<file path="config.mk">
export PLATFORM = ihp-sg13g2
export DESIGN_NAME = phase_sequencer
export DESIGN_NICKNAME = d
export VERILOG_FILES = /design/src/rtl/phase_sequencer.sv
export SDC_FILE = /design/constraint.sdc
export NUM_CORES = 1
export LEC_CHECK = 0
export BUFFER_PORTS_ARGS = -buffer_cell sg13g2_buf_4
export CAP_MARGIN = 40
export CORE_ASPECT_RATIO = 1.2
export CORE_MARGIN = 20
export CORE_UTILIZATION = 55
export DETAILED_ROUTE_END_ITERATION = 10
export PLACE_DENSITY = 0.78
export SYNTH_ARGS = -nofsm -noshare
export SYNTH_HDL_FRONTEND = slang
export SYNTH_SLANG_ARGS = --single-unit
</file>
<file path="constraint.sdc">
create_clock -name clk -period 2.5 [get_ports clk]
set_clock_uncertainty 0.2 [all_clocks]
set_input_delay 0.5 -clock clk [delete_from_list [all_inputs] [get_ports clk]]
set_output_delay 0.5 -clock clk [all_outputs]
set_load 0.02 [all_outputs]
</file>
<file path="src/rtl/phase_sequencer.sv">
// Multi-phase traffic signal sequencer with actuated green, clearance
// intervals, latched vehicle/pedestrian requests and a BCD walk countdown.
module phase_sequencer #(
   parameter int unsigned NUM_PHASES   = 4,
   parameter int unsigned MIN_GREEN    = 10,
   parameter int unsigned MAX_GREEN    = 40,
   parameter int unsigned YELLOW_TIME  = 4,
   parameter int unsigned ALL_RED_TIME = 2,
   parameter int unsigned WALK_TIME    = 7
) (
   input  logic                          clk,
   input  logic                          reset_n,
   input  logic                          tick,
   input  logic [NUM_PHASES-1:0]         car_sensor,
   input  logic [NUM_PHASES-1:0]         pedestrian_button,
   output logic [NUM_PHASES-1:0]         green_light,
   output logic [NUM_PHASES-1:0]         yellow_light,
   output logic [NUM_PHASES-1:0]         red_light,
   output logic [NUM_PHASES-1:0]         walk_light,
   output logic [NUM_PHASES-1:0]         hand_light,
   output logic [$clog2(NUM_PHASES)-1:0] active_phase,
   output logic [7:0]                    countdown_bcd,
   output logic [NUM_PHASES-1:0]         request_pending
);

   localparam int unsigned AW   = $clog2(NUM_PHASES);
   localparam int unsigned TMAX = (YELLOW_TIME > ALL_RED_TIME) ? YELLOW_TIME : ALL_RED_TIME;
   localparam int unsigned TW   = $clog2(TMAX + 1);
   localparam int unsigned EW   = $clog2(MAX_GREEN + 1);
   localparam int unsigned WW   = 7;

   typedef enum logic [1:0] {S_ALL_RED, S_GREEN, S_YELLOW} state_t;

   state_t                r_state,   w_state_nxt;
   logic [TW-1:0]         r_timer,   w_timer_nxt;
   logic [EW-1:0]         r_elapsed, w_elapsed_nxt, w_el_inc;
   logic [WW-1:0]         r_walk,    w_walk_nxt;
   logic [AW-1:0]         r_active,  w_active_nxt, w_pick;
   logic [NUM_PHASES-1:0] r_req,     w_req_nxt;
   logic [NUM_PHASES-1:0] r_ped,     w_ped_nxt;
   logic                  w_found, w_others, w_green_entry;

   logic [NUM_PHASES-1:0] r_green, r_yellow, r_red, r_walk_l, r_hand;
   logic [NUM_PHASES-1:0] w_onehot, w_green_nxt, w_yellow_nxt, w_walk_l_nxt;
   logic [7:0]            r_bcd, w_bcd_nxt;

   // Cyclic search for the next requesting phase, starting after the active one
   always_comb begin
      w_found = 1'b0;
      w_pick  = '0;
      for (int unsigned k = 1; k <= NUM_PHASES; k++) begin
         if (!w_found && r_req[AW'((32'(r_active) + k) % NUM_PHASES)]) begin
            w_found = 1'b1;
            w_pick  = AW'((32'(r_active) + k) % NUM_PHASES);
         end
      end
   end

   assign w_others = |(r_req & ~(NUM_PHASES'(1) << r_active));
   assign w_el_inc = (r_elapsed >= EW'(MAX_GREEN)) ? r_elapsed : r_elapsed + EW'(1);

   // Next-state logic
   always_comb begin
      w_state_nxt   = r_state;
      w_timer_nxt   = r_timer;
      w_elapsed_nxt = r_elapsed;
      w_walk_nxt    = r_walk;
      w_active_nxt  = r_active;
      w_green_entry = 1'b0;
      case (r_state)
         S_ALL_RED: begin
            if (tick) begin
               if (r_timer == TW'(1)) begin
                  w_state_nxt   = S_GREEN;
                  w_timer_nxt   = '0;
                  w_active_nxt  = w_found ? w_pick : '0;
                  w_green_entry = 1'b1;
                  w_elapsed_nxt = '0;
                  w_walk_nxt    = (r_ped[w_active_nxt] | pedestrian_button[w_active_nxt]) ?
                                  WW'(WALK_TIME) : '0;
               end else begin
                  w_timer_nxt = r_timer - TW'(1);
               end
            end
         end
         S_GREEN: begin
            if (tick) begin
               w_elapsed_nxt = w_el_inc;
               if (r_walk != '0) w_walk_nxt = r_walk - WW'(1);
               if ((w_el_inc >= EW'(MIN_GREEN)) && w_others &&
                   (!car_sensor[r_active] || (w_el_inc >= EW'(MAX_GREEN)))) begin
                  w_state_nxt = S_YELLOW;
                  w_timer_nxt = TW'(YELLOW_TIME);
                  w_walk_nxt  = '0;
               end
            end
         end
         S_YELLOW: begin
            if (tick) begin
               if (r_timer == TW'(1)) begin
                  w_state_nxt = S_ALL_RED;
                  w_timer_nxt = TW'(ALL_RED_TIME);
               end else begin
                  w_timer_nxt = r_timer - TW'(1);
               end
            end
         end
         default: begin
            w_state_nxt = S_ALL_RED;
            w_timer_nxt = TW'(ALL_RED_TIME);
         end
      endcase
   end

   // Request latching; the served phase is cleared on green entry, clear wins
   always_comb begin
      w_req_nxt = r_req;
      w_ped_nxt = r_ped;
      for (int unsigned i = 0; i < NUM_PHASES; i++) begin
         if ((car_sensor[i] | pedestrian_button[i]) &&
             !((r_state == S_GREEN) && (AW'(i) == r_active)))
            w_req_nxt[i] = 1'b1;
         if (pedestrian_button[i]) w_ped_nxt[i] = 1'b1;
      end
      if (w_green_entry) begin
         w_req_nxt[w_active_nxt] = 1'b0;
         w_ped_nxt[w_active_nxt] = 1'b0;
      end
   end

   always_ff @(posedge clk or negedge reset_n) begin
      if (!reset_n) begin
         r_state   <= S_ALL_RED;
         r_timer   <= TW'(ALL_RED_TIME);
         r_elapsed <= '0;
         r_walk    <= '0;
         r_active  <= '0;
         r_req     <= '0;
         r_ped     <= '0;
      end else begin
         r_state   <= w_state_nxt;
         r_timer   <= w_timer_nxt;
         r_elapsed <= w_elapsed_nxt;
         r_walk    <= w_walk_nxt;
         r_active  <= w_active_nxt;
         r_req     <= w_req_nxt;
         r_ped     <= w_ped_nxt;
      end
   end

   // Head decode from next state so lights are registered alongside the FSM
   assign w_onehot     = NUM_PHASES'(1) << w_active_nxt;
   assign w_green_nxt  = (w_state_nxt == S_GREEN)  ? w_onehot : '0;
   assign w_yellow_nxt = (w_state_nxt == S_YELLOW) ? w_onehot : '0;
   assign w_walk_l_nxt = ((w_state_nxt == S_GREEN) && (w_walk_nxt != '0)) ? w_onehot : '0;
   assign w_bcd_nxt    = {4'(w_walk_nxt / WW'(10)), 4'(w_walk_nxt % WW'(10))};

   always_ff @(posedge clk or negedge reset_n) begin
      if (!reset_n) begin
         r_green  <= '0;
         r_yellow <= '0;
         r_red    <= '1;
         r_walk_l <= '0;
         r_hand   <= '1;
         r_bcd    <= '0;
      end else begin
         r_green  <= w_green_nxt;
         r_yellow <= w_yellow_nxt;
         r_red    <= ~(w_green_nxt | w_yellow_nxt);
         r_walk_l <= w_walk_l_nxt;
         r_hand   <= ~w_walk_l_nxt;
         r_bcd    <= w_bcd_nxt;
      end
   end

   assign green_light     = r_green;
   assign yellow_light    = r_yellow;
   assign red_light       = r_red;
   assign walk_light      = r_walk_l;
   assign hand_light      = r_hand;
   assign countdown_bcd   = r_bcd;
   assign active_phase    = r_active;
   assign request_pending = r_req;

endmodule

</file>
==> results.md, run 1 <==
- Vias per inst: 6.57
- Die W: 133 microns
- Commonest cells after routing, fill and taps aside: dfrbpq_1 (55), buf_4 (54), buf_1 (41)
- Fraction of layout cells with a size suffix above 1: 15.6%
- Maximum vdd drop: 4790 uV
- CP Capture Type: register
- Initial Utilization: 58.3%
- # IOs: 45
- # Taps: 0
- Status: finished, final reports clean
- Relative slew slack: 86.5%
- Kind of critical path: reg2reg
- CTS clk-pin slew, worst paths: 0.05 ns
- Number of I/O port buffers: 44
- Crit path max fanout: 8
- Synth Warn #: 1
- Antenna Nets Post-Route: 0
- # diodes: 0
- First-pass GRT wire length: 17.5 mm
- DR pass1 iterations: 4
- Syn_area_per_cell: 15.8 sq um
- Fmax: 0.436 GHz
- PwrDens: 521 mW/mm^2
- Mapped Area: 0.00571 sq mm
- Leakage: 238 nW
- Worst Setup EP: countdown_bcd[1]
- CP Launch Point: active_phase[0]
- Area grow syn2layout: 14.1%
- Die ar.: 0.0202 sq mm
- Synth cell types: 35
- Tot GR Track Use: 7.50%
- Total gr overflow: 0
- Final RePlAce weighted congestion: 0.490
- Final-report hold violation count: 0
- Routed via count: 2898
- Pins Over Slew Limit: 0
- Largest cells by area after synthesis: dfrbpq_1 (47%), o21ai_1 (5.4%), nor2_1 (4.3%)
- Site Rows: 28
- Startpoint class of the critical path: register
- Post-CTS setup repair buffer count: 0
- Estimated wirelength of the detail-placed design: 8.58 mm
- Final min period: 2.30 ns
- Vias in the first global route: 2781
- CP required: 2.40 ns
- Die Y: 152 microns
- Core ar.: 0.00981 sq mm
- Final Instance Area: 0.00652 sq mm
- Number of max-cap violations: 0
- Max-fanout violation count: 0
- Gates resized, CTS repair: 0
- Most common cell after layout, fill and taps aside: dfrbpq_1
- Data arrival, critical path: 2.20 ns
- Worst reg2reg path startpoint: active_phase[0]
- Fillcell total: 518
- Num CTS Buffers: 9
- Routed WL: 10.8 mm
- Clock Sinks: 55
- Worst reg2reg path depth: 11
- Register area share after synthesis: 47.2%
- Synth top area share: 47.2%
- Wirelength per Cell: 24.5 microns
- Syn Inst Count: 362
- Placed standard-cell area: 0.00637 sq mm
- Root Driver: buf_4
- Initial antenna violation count: 0
- Synth area leader: dfrbpq_1
- Final setup viols: 0
- Largest net degree at the start of global routing: 9
- H-tree levels: 3
- Worst-case clock buffer depth: 2
- Worst reg2reg endpoint: countdown_bcd[1]
- CTS tree: built
- Syn Nets: 373
- Worst skew pair latency: 0.23 ns
- Residual DRC: 0
- Setup TNS: 0 ns
- Worst-margin pin slew: 0.338 ns
- Reg-to-reg slack, setup: 0.20 ns
- RSZ-0062 raised after global routing: false
- Cts hold-fix bufs: 0
- Worst min-delay path class: reg2reg
- Tcrit/Tclk final: 91.8%
- Nets: 453
- Post-synthesis register bit count: 55
- 1st-iter DRT viols: 201
power breakdown:
group | switching [W] | internal, W | total, W
Combinational | 0.000823 | 0.000603 | 0.00143
Sequential | 0.000127 | 0.00154 | 0.00166
Clock | 0.000175 | 0.000134 | 0.000309
registers in the layout, summed over array words and instances (netlist names):
name	flops
countdown_bcd	8
r_elapsed	6
r_walk	6
green_light	4
hand_light	4
r_ped	4
red_light	4
request_pending	4
walk_light	4
yellow_light	4
r_timer	3
active_phase	2
r_state	2
cell usage after synthesis, drive strengths merged:
cell	n
a21o	7
a21oi	21
a221oi	9
a22oi	11
and2	11
and3	4
and4	2
buf	20
dfrbpq	55
inv	37
mux2	5
mux4	1
nand2	27
nand2b	6
nand3	15
nand3b	6
nand4	3
nor2	34
nor2b	9
nor3	17
nor4	15
o21ai	34
or2	6
or3	1
xnor2	6
kinds of logic after synthesis:
kind of cell,share of synthesized area (%)
buf+inv,9.02
simple gates,25.4
flops,47.2
compound gates,14.7
xor+xnor,1.52
mux,2.26
layer usage:
| metal | GRT usage (%) | up-vias | wire (microns) |
|---|---|---|---|
| Metal1 | - | 1455 | - |
| Metal2 | 21.1 | 1314 | 5840 |
| Metal3 | 10.1 | 127 | 4210 |
| Metal4 | 0 | 2 | 709 |
| Metal5 | 0 | - | 33 |
through the flow:
step / cells / setup slack (ns) / util [%] / hold slack (ns) / power, W
after floorplan: 362 / 0.306 / - / 0.0776 / 0.00268
after detailed placement: 429 / 0.0428 / 64.9 / 0.0975 / 0.00308
after global routing: 441 / 0.0715 / 66.5 / 0.138 / 0.00359
final: 441 / 0.204 / 66.5 / 0.113 / 0.00340
after global placement: 429 / 0.125 / 64.9 / 0.0886 / 0.00305
after CTS: 439 / 0.188 / 66.3 / 0.114 / 0.00339
final cells by class:
type / instances / area [sq um] / share of cell area, %
clock inverter: 1 / 5.44 / 0.0835
clock buffer: 9 / 131 / 2.00
inverter: 37 / 209 / 3.20
timing repair buffer: 89 / 978 / 15.0
multi-input combinational: 250 / 2500 / 38.4
sequential: 55 / 2690 / 41.3
how the worst min path moves through the flow:
stage                   from  endpoint  slack, ns  cells after the start
finish              r_ped[1]  r_ped[1]       0.11                      2
global route        r_ped[3]  r_ped[3]       0.14                      2
CTS                 r_ped[1]  r_ped[1]       0.11                      2
detailed placement  r_ped[1]  r_ped[1]        0.1                      2
global placement    r_ped[1]  r_ped[1]       0.09                      2
floorplan           r_ped[1]  r_ped[1]       0.08                      2
worst max-delay path, stage by stage, from the launching register on:
cell and delay, ns:
dfrbpq_1 0.27, mux4_1 0.28, a221oi_1 0.28, buf_1 0.15, nand2_2 0.07, a22oi_1 0.17
buf_2 0.17, buf_1 0.16, nand3_1 0.16, nor3_1 0.13, a221oi_1 0.06, o21ai_1 0.05
Power figures use the tool's default switching activity.
==> run 2, diff against run 1 <==
Settings changed: CORE_ASPECT_RATIO 1.2 to 0.6, PLACE_DENSITY 0.78 to unset, PLACE_DENSITY_LB_ADDON set to 0.25.
==> run 2 against run 1 <==
Utilization decreased by 0.77 points. Global-route usage decreased by 0.057 points. Sequential share of layout area increased by 0.058 points. Largest cell class unchanged. Critical path type unchanged.
==> results.md, run 2 (synthesis results as in run 1) <==
- CP Launch Point: active_phase[1]
- # diodes: 0 (unchanged)
- Worst reg2reg path startpoint: active_phase[1]
- Worst reg2reg endpoint: countdown_bcd[2]
- CTS tree: built
- Worst hold path startpoint: r_ped[1]
- Worst-case clock buffer depth: 2 (unchanged)
- Area of the multi-input gates: 0.00250 sq mm (unchanged)
- Worst path slowest cell: nor4_2
- Crit path max fanout: 7 (-1)
- Max reg flops: 8 (unchanged)
- Vias in the first global route: 2906 (+4.5%)
- Die ar.: 0.0204 sq mm (+1.2%)
- Nets: 452 (-0.22%)
- Die W: 172 microns (+29%)
- Site Rows: 20 (-29%)
- CTS clk-pin slew, worst paths: 0.05 ns (about the same)
- Tcrit/Tclk final: 92.6% (+0.72 points)
- Tot GR Track Use: 7.44% (-0.057 points)
- Worst Hold End: r_ped[1]
- Largest net degree at the start of global routing: 9 (unchanged)
- Antenna Nets Post-Route: 0 (unchanged)
- Initial antenna violation count: 0 (unchanged)
- First-pass GRT wire length: 17.6 mm (+0.45%)
- Residual DRC: 0 (unchanged)
- GRT Max-Usage Layer: Metal2
- Final min period: 2.31 ns (+0.0181 ns)
- Fillcell total: 485 (-6.4%)
- Core ar.: 0.00991 sq mm (+1.0%)
- RSZ-0062 raised after global routing: false
- Setup TNS: 0 ns (unchanged)
- Status: finished, final reports clean
- Final RePlAce weighted congestion: 0.495 (+1.2%)
- Kind of critical path: reg2reg
- Final-report hold violation count: 0 (unchanged)
- H-tree levels: 3 (unchanged)
- Routed via count: 2803 (-3.3%)
- Wirelength per Cell: 25.0 microns (+2.1%)
- Root Driver: buf_4
- Commonest cells after routing, fill and taps aside: dfrbpq_1 (55), buf_4 (53), buf_1 (38)
- Worst hold stages: 2 (unchanged)
- Reg-to-reg slack, setup: 0.19 ns (-0.02 ns)
- Number of I/O port buffers: 44 (unchanged)
- Leakage: 251 nW (+5.8%)
- Clock Sinks: 55 (unchanged)
- Worst-path cell chain: buf_2 > buf_1 > nand2b_1 > nand3_1 > a21oi_1 > nor4_1 > buf_1 > nor4_2 > buf_1 > inv_4 > nor4_2 > a21o_1 > a21oi_1 > a22oi_1
- Relative slew slack: 86.0% (-0.51 points)
- Design Power: 0.00341 W (+0.36%)
- PwrDens: 524 mW/mm^2 (+0.50%)
- Routed WL: 11.0 mm (+1.9%)
- CP required: 2.39 ns (about the same)
- Most frequent CP cell: buf_1
- 1st-iter DRT viols: 211 (+5.0%)
- Metal2 Usage GRT: 15.7% (-5.5 points)
- Vias per inst: 6.37 (-3.1%)
- Cell count along the critical path: 14 (+3)
- Worst reg2reg path depth: 14 (+3)
- Total gr overflow: 0 (unchanged)
- Fraction of layout cells with a size suffix above 1: 16.1% (+0.49 points)
- Startpoint class of the critical path: register
- GR Layer Usage Metal3: 14.2% (+4.0 points)
- DR pass1 iterations: 4 (unchanged)
- Sequential cell area: 0.00269 sq mm (unchanged)
- Metal4 Usage GRT: 0% (unchanged)
- Most common cell after layout, fill and taps aside: dfrbpq_1
- Worst min-delay path class: reg2reg
- Fmax: 0.432 GHz (-0.78%)
- Estimated wirelength of the detail-placed design: 8.88 mm (+3.5%)
- Max-fanout violation count: 0 (unchanged)
- CP Capture Type: register
- Die Y: 119 microns (-22%)
- Cts hold-fix bufs: 0 (unchanged)
- Pins Over Slew Limit: 0 (unchanged)
- Num CTS Buffers: 9 (unchanged)
- Initial Utilization: 57.7% (-0.60 points)
- Data arrival, critical path: 2.20 ns (about the same)
- Maximum vdd drop: 5560 uV (+16%)
- Final setup viols: 0 (unchanged)
- Worst skew pair latency: 0.24 ns (about the same)
- Worst-margin pin slew: 0.350 ns (+0.0127 ns)
- Number of max-cap violations: 0 (unchanged)
- Area grow syn2layout: 14.0%
- # Taps: 0 (unchanged)
- # IOs: 45 (unchanged)
- CP max stage delay: 0.22 ns (-0.06 ns)
- Worst path buffer plus inverter count: 5 (+2)
- Top Family by Delay on Critical Path: simple AND/OR/NAND/NOR gates
run 2: cell count changes in the layout (fill, tap and decap cells not counted), sizes merged:
cell / previous run / this run
buf: 98 / 97
run 2: worst max-delay path by stage:
stage	slack, ns	to
after floorplan	0.31	hand_light[0]
after global placement	0.11	countdown_bcd[1]
after detailed placement	0.03	countdown_bcd[2]
after CTS	0.11	countdown_bcd[2]
after global routing	0.02	countdown_bcd[2]
final	0.19	countdown_bcd[2]
run 2: repair_timing:
item	4_1_cts	5_1_grt
hold endpoints to repair	0	0
endpoints found under the setup margin	0	3
gates resized for setup	0	1
setup buffers	0	2
run 2: final cells by class:
class,instances,share of cell area (%)
flip-flops and latches,55,41.4
multi-input cells,250,38.4
repair buffers,88,14.9
inverters,37,3.21
clock buffers,9,2.01
clock inverters,1,0.0836
run 2: where the power goes:
| part | total, W | switching, W | internal [W] |
|---|---|---|---|
| clock network | 0.000313 | 0.000179 | 0.000134 |
| logic | 0.00144 | 0.000843 | 0.000595 |
| registers | 0.00166 | 0.000124 | 0.00154 |
run 2: worst reg2reg max path: stages (launching register included):
cell      delay [ns]
dfrbpq_1        0.20
buf_2           0.13
buf_1           0.13
nand2b_1        0.11
nand3_1         0.15
a21oi_1         0.12
nor4_1          0.06
buf_1           0.12
nor4_2          0.17
buf_1           0.16
inv_4           0.06
nor4_2          0.22
a21o_1          0.16
a21oi_1         0.05
a22oi_1         0.12
run 2: layer usage:
| layer | wire, microns | part of all wire, % |
|---|---|---|
| Metal4 | 392 | 3.6 |
| Metal2 | 4780 | 43 |
| Metal5 | 0 | 0 |
| Metal3 | 5840 | 53 |
run 2: per-stage QoR:
step                      instance area (sq um)  std cells  worst slack [ns]  hold slack [ns]  util [%]
after global placement                     6360        428             0.111           0.0873      64.2
after floorplan                            5710        362             0.306           0.0776         -
after global routing                       6510        440            0.0191            0.137      65.7
final                                      6510        440             0.186            0.111      65.7
after CTS                                  6490        438             0.113            0.112      65.5
after detailed placement                   6360        428            0.0289           0.0987      64.2
==> run 3, diff against run 2 <==
Settings changed: BUFFER_PORTS_ARGS -buffer_cell sg13g2_buf_4 to unset, DONT_BUFFER_PORTS set to 1.
==> run 3 against run 2 <==
Worst hold slack worse by 0.0093 ns. Highest routed layer is now Metal5. Largest power group unchanged. Register-to-register slack worse by 0.04 ns. Combinational power is 19% lower. Routed wire length shrank 6.5%. Global-route usage fell by 0.44 points. Critical path depth decreased by 1. First-iteration DRC count down 52%. Die area is the same. Sequential share of layout area grew 5.1 points. Critical path type unchanged.
==> results.md, run 3 (synthesis results as in run 1) <==
- Fmax: 0.425 GHz (-1.6%)
- Leakage: 281 nW (+12%)
- Pins Over Slew Limit: 0 (unchanged)
- Residual DRC: 0 (unchanged)
- Worst skew pair latency: 0.23 ns (about the same)
- Number of max-cap violations: 0 (unchanged)
- Die W: 172 microns (unchanged)
- Status: finished, final reports clean
- Worst min-delay path class: reg2reg
- Initial Utilization: 57.7% (unchanged)
- Area of the multi-input gates: 0.00250 sq mm (unchanged)
- Core ar.: 0.00991 sq mm (unchanged)
- Most common cell after layout, fill and taps aside: dfrbpq_1
- Tcrit/Tclk final: 94.1% (+1.5 points)
- Post-CTS setup repair buffer count: 0 (unchanged)
- Root Driver: buf_4
- Placed standard-cell area: 0.00566 sq mm (-11%)
- Data arrival, critical path: 2.25 ns (+0.05 ns)
- Number of I/O port buffers: 0 (-100%)
- Sequential share of power: 54.0% (+5.3 points)
- Reg-to-reg slack, setup: 0.15 ns (-0.04 ns)
- Crit path max fanout: 8 (+1)
- Worst Hold End: r_ped[1]
- Switching share of power: 34.0% (+0.38 points)
- Routed WL: 10.3 mm (-6.5%)
- Worst-case clock buffer depth: 2 (unchanged)
- Setup TNS: 0 ns (unchanged)
- CP required: 2.40 ns (about the same)
- Finished Layout Cells: 385 (-13%)
- Die ar.: 0.0204 sq mm (unchanged)
- H-tree levels: 3 (unchanged)
- CTS clk-pin slew, worst paths: 0.05 ns (about the same)
- Nets: 397 (-12%)
- Final-report hold violation count: 0 (unchanged)
- Final setup viols: 0 (unchanged)
- Worst-margin pin slew: 0.336 ns (-0.0146 ns)
- Worst reg2reg path depth: 13 (-1)
- CP Launch Point: active_phase[1]
- Vias in the first global route: 2700 (-7.1%)
- Site Rows: 20 (unchanged)
- Final RePlAce weighted congestion: 0.484 (-2.3%)
- Max reg flops: 8 (unchanged)
- Fillcell total: 532 (+9.7%)
- Routed via count: 2625 (-6.4%)
- Internal: 0.00212 W (-6.4%)
- Max-fanout violation count: 0 (unchanged)
- PwrDens: 554 mW/mm^2 (+5.7%)
- Tot GR Track Use: 7.00% (-0.44 points)
- Commonest cells after routing, fill and taps aside: dfrbpq_1 (55), inv_1 (36), nor2_1 (34), o21ai_1 (34), buf_1 (31)
- Maximum vdd drop: 6790 uV (+22%)
- Clock share of power: 9.9% (+0.7 points)
- Largest net degree at the start of global routing: 56 (+47)
- Final min period: 2.35 ns (+0.0377 ns)
- Total gr overflow: 0 (unchanged)
- Wirelength per Cell: 26.7 microns (+6.8%)
- # Taps: 0 (unchanged)
- Comb power frac: 36.2% (-5.9 points)
- Antenna Nets Post-Route: 0 (unchanged)
- Num CTS Buffers: 9 (unchanged)
- RSZ-0062 raised after global routing: false
- DR pass1 iterations: 4 (unchanged)
- Die Y: 119 microns (unchanged)
- CP Capture Type: register
- Estimated wirelength of the detail-placed design: 8.10 mm (-8.7%)
- Vias per inst: 6.82 (+7.0%)
- Fraction of layout cells with a size suffix above 1: 5.97% (-10 points)
- Relative slew slack: 86.6% (+0.58 points)
- Worst hold stages: 2 (unchanged)
- Sequential cell area: 0.00269 sq mm (unchanged)
- P_sw: 0.00109 W (-4.8%)
- First-pass GRT wire length: 16.4 mm (-6.8%)
- Worst reg2reg path startpoint: active_phase[1]
- Worst hold path startpoint: r_ped[1]
- Startpoint class of the critical path: register
- Worst reg2reg endpoint: countdown_bcd[1]
- Clock Sinks: 55 (unchanged)
- Area grow syn2layout: 1.52%
- # diodes: 0 (unchanged)
- Kind of critical path: reg2reg
- Final Instance Area: 0.00580 sq mm (-11%)
- CTS tree: built
- Placed cells: 375 (-12%)
- Initial antenna violation count: 0 (unchanged)
- 1st-iter DRT viols: 102 (-52%)
- # IOs: 45 (unchanged)
- Design Power: 0.00321 W (-5.9%)
-- run 3: metal layers --
layer | wire length [microns] | share of wire [%] | up-vias | GRT usage (%)
Metal4 | 201 | 2.0 | 2 | 0.0678
Metal3 | 5720 | 56 | 52 | 13.8
Metal1 | - | - | 1342 | -
Metal5 | 26 | 0.25 | - | 0.0704
Metal2 | 4340 | 42 | 1229 | 14.0
-- run 3: stage by stage --
stage | util, % | hold slack (ns) | setup slack, ns
5_1_grt | 58.5 | 0.129 | 0.00475
3_5_place_dp | 57.2 | 0.0929 | 0.0902
3_3_place_gp | 57.2 | 0.0869 | 0.192
6_report | 58.5 | 0.102 | 0.149
4_1_cts | 58.5 | 0.107 | 0.195
2_1_floorplan | - | 0.0776 | 0.306
-- run 3: timing repair --
action | in CTS | in global routing
gates resized for setup | 0 | 0
hold buffers | 0 | 0
endpoints found under the setup margin | 0 | 1
-- run 3: worst max-delay path by stage --
| stage | endpoint | slack, ns |
|---|---|---|
| after floorplan | hand_light[0] | 0.31 |
| after global placement | countdown_bcd[4] | 0.19 |
| after detailed placement | countdown_bcd[2] | 0.09 |
| after CTS | countdown_bcd[4] | 0.20 |
| after global routing | countdown_bcd[1] | 0.005 |
| final | countdown_bcd[1] | 0.15 |
-- run 3: area by class of cell --
class / instances / area share (%)
Sequential cell: 55 / 46.5
Multi-Input combinational cell: 250 / 43.1
Timing Repair Buffer: 33 / 4.44
Inverter: 37 / 3.60
Clock buffer: 9 / 2.25
Clock inverter: 1 / 0.0939
-- run 3: power groups by stage --
stage / Combinational (W) / Sequential [W] / Clock (W)
5_1_grt: 0.00128 / 0.00176 / 0.000357
4_1_cts: 0.00114 / 0.00174 / 0.000326
3_3_place_gp: 0.00112 / 0.00175 / 0
3_5_place_dp: 0.00114 / 0.00175 / 0
6_report: 0.00116 / 0.00173 / 0.000317
2_1_floorplan: 0.000985 / 0.00169 / 0
-- run 3: worst max-delay path: stages, from the launching register on --
cell      delay, ns
dfrbpq_1       0.30
buf_8          0.14
inv_1          0.08
nor4_1         0.22
a221oi_1       0.16
nand2_2        0.07
buf_1          0.16
a22oi_1        0.10
inv_1          0.12
buf_1          0.19
nand3_1        0.21
nor3_1         0.15
a221oi_1       0.06
o21ai_1        0.06
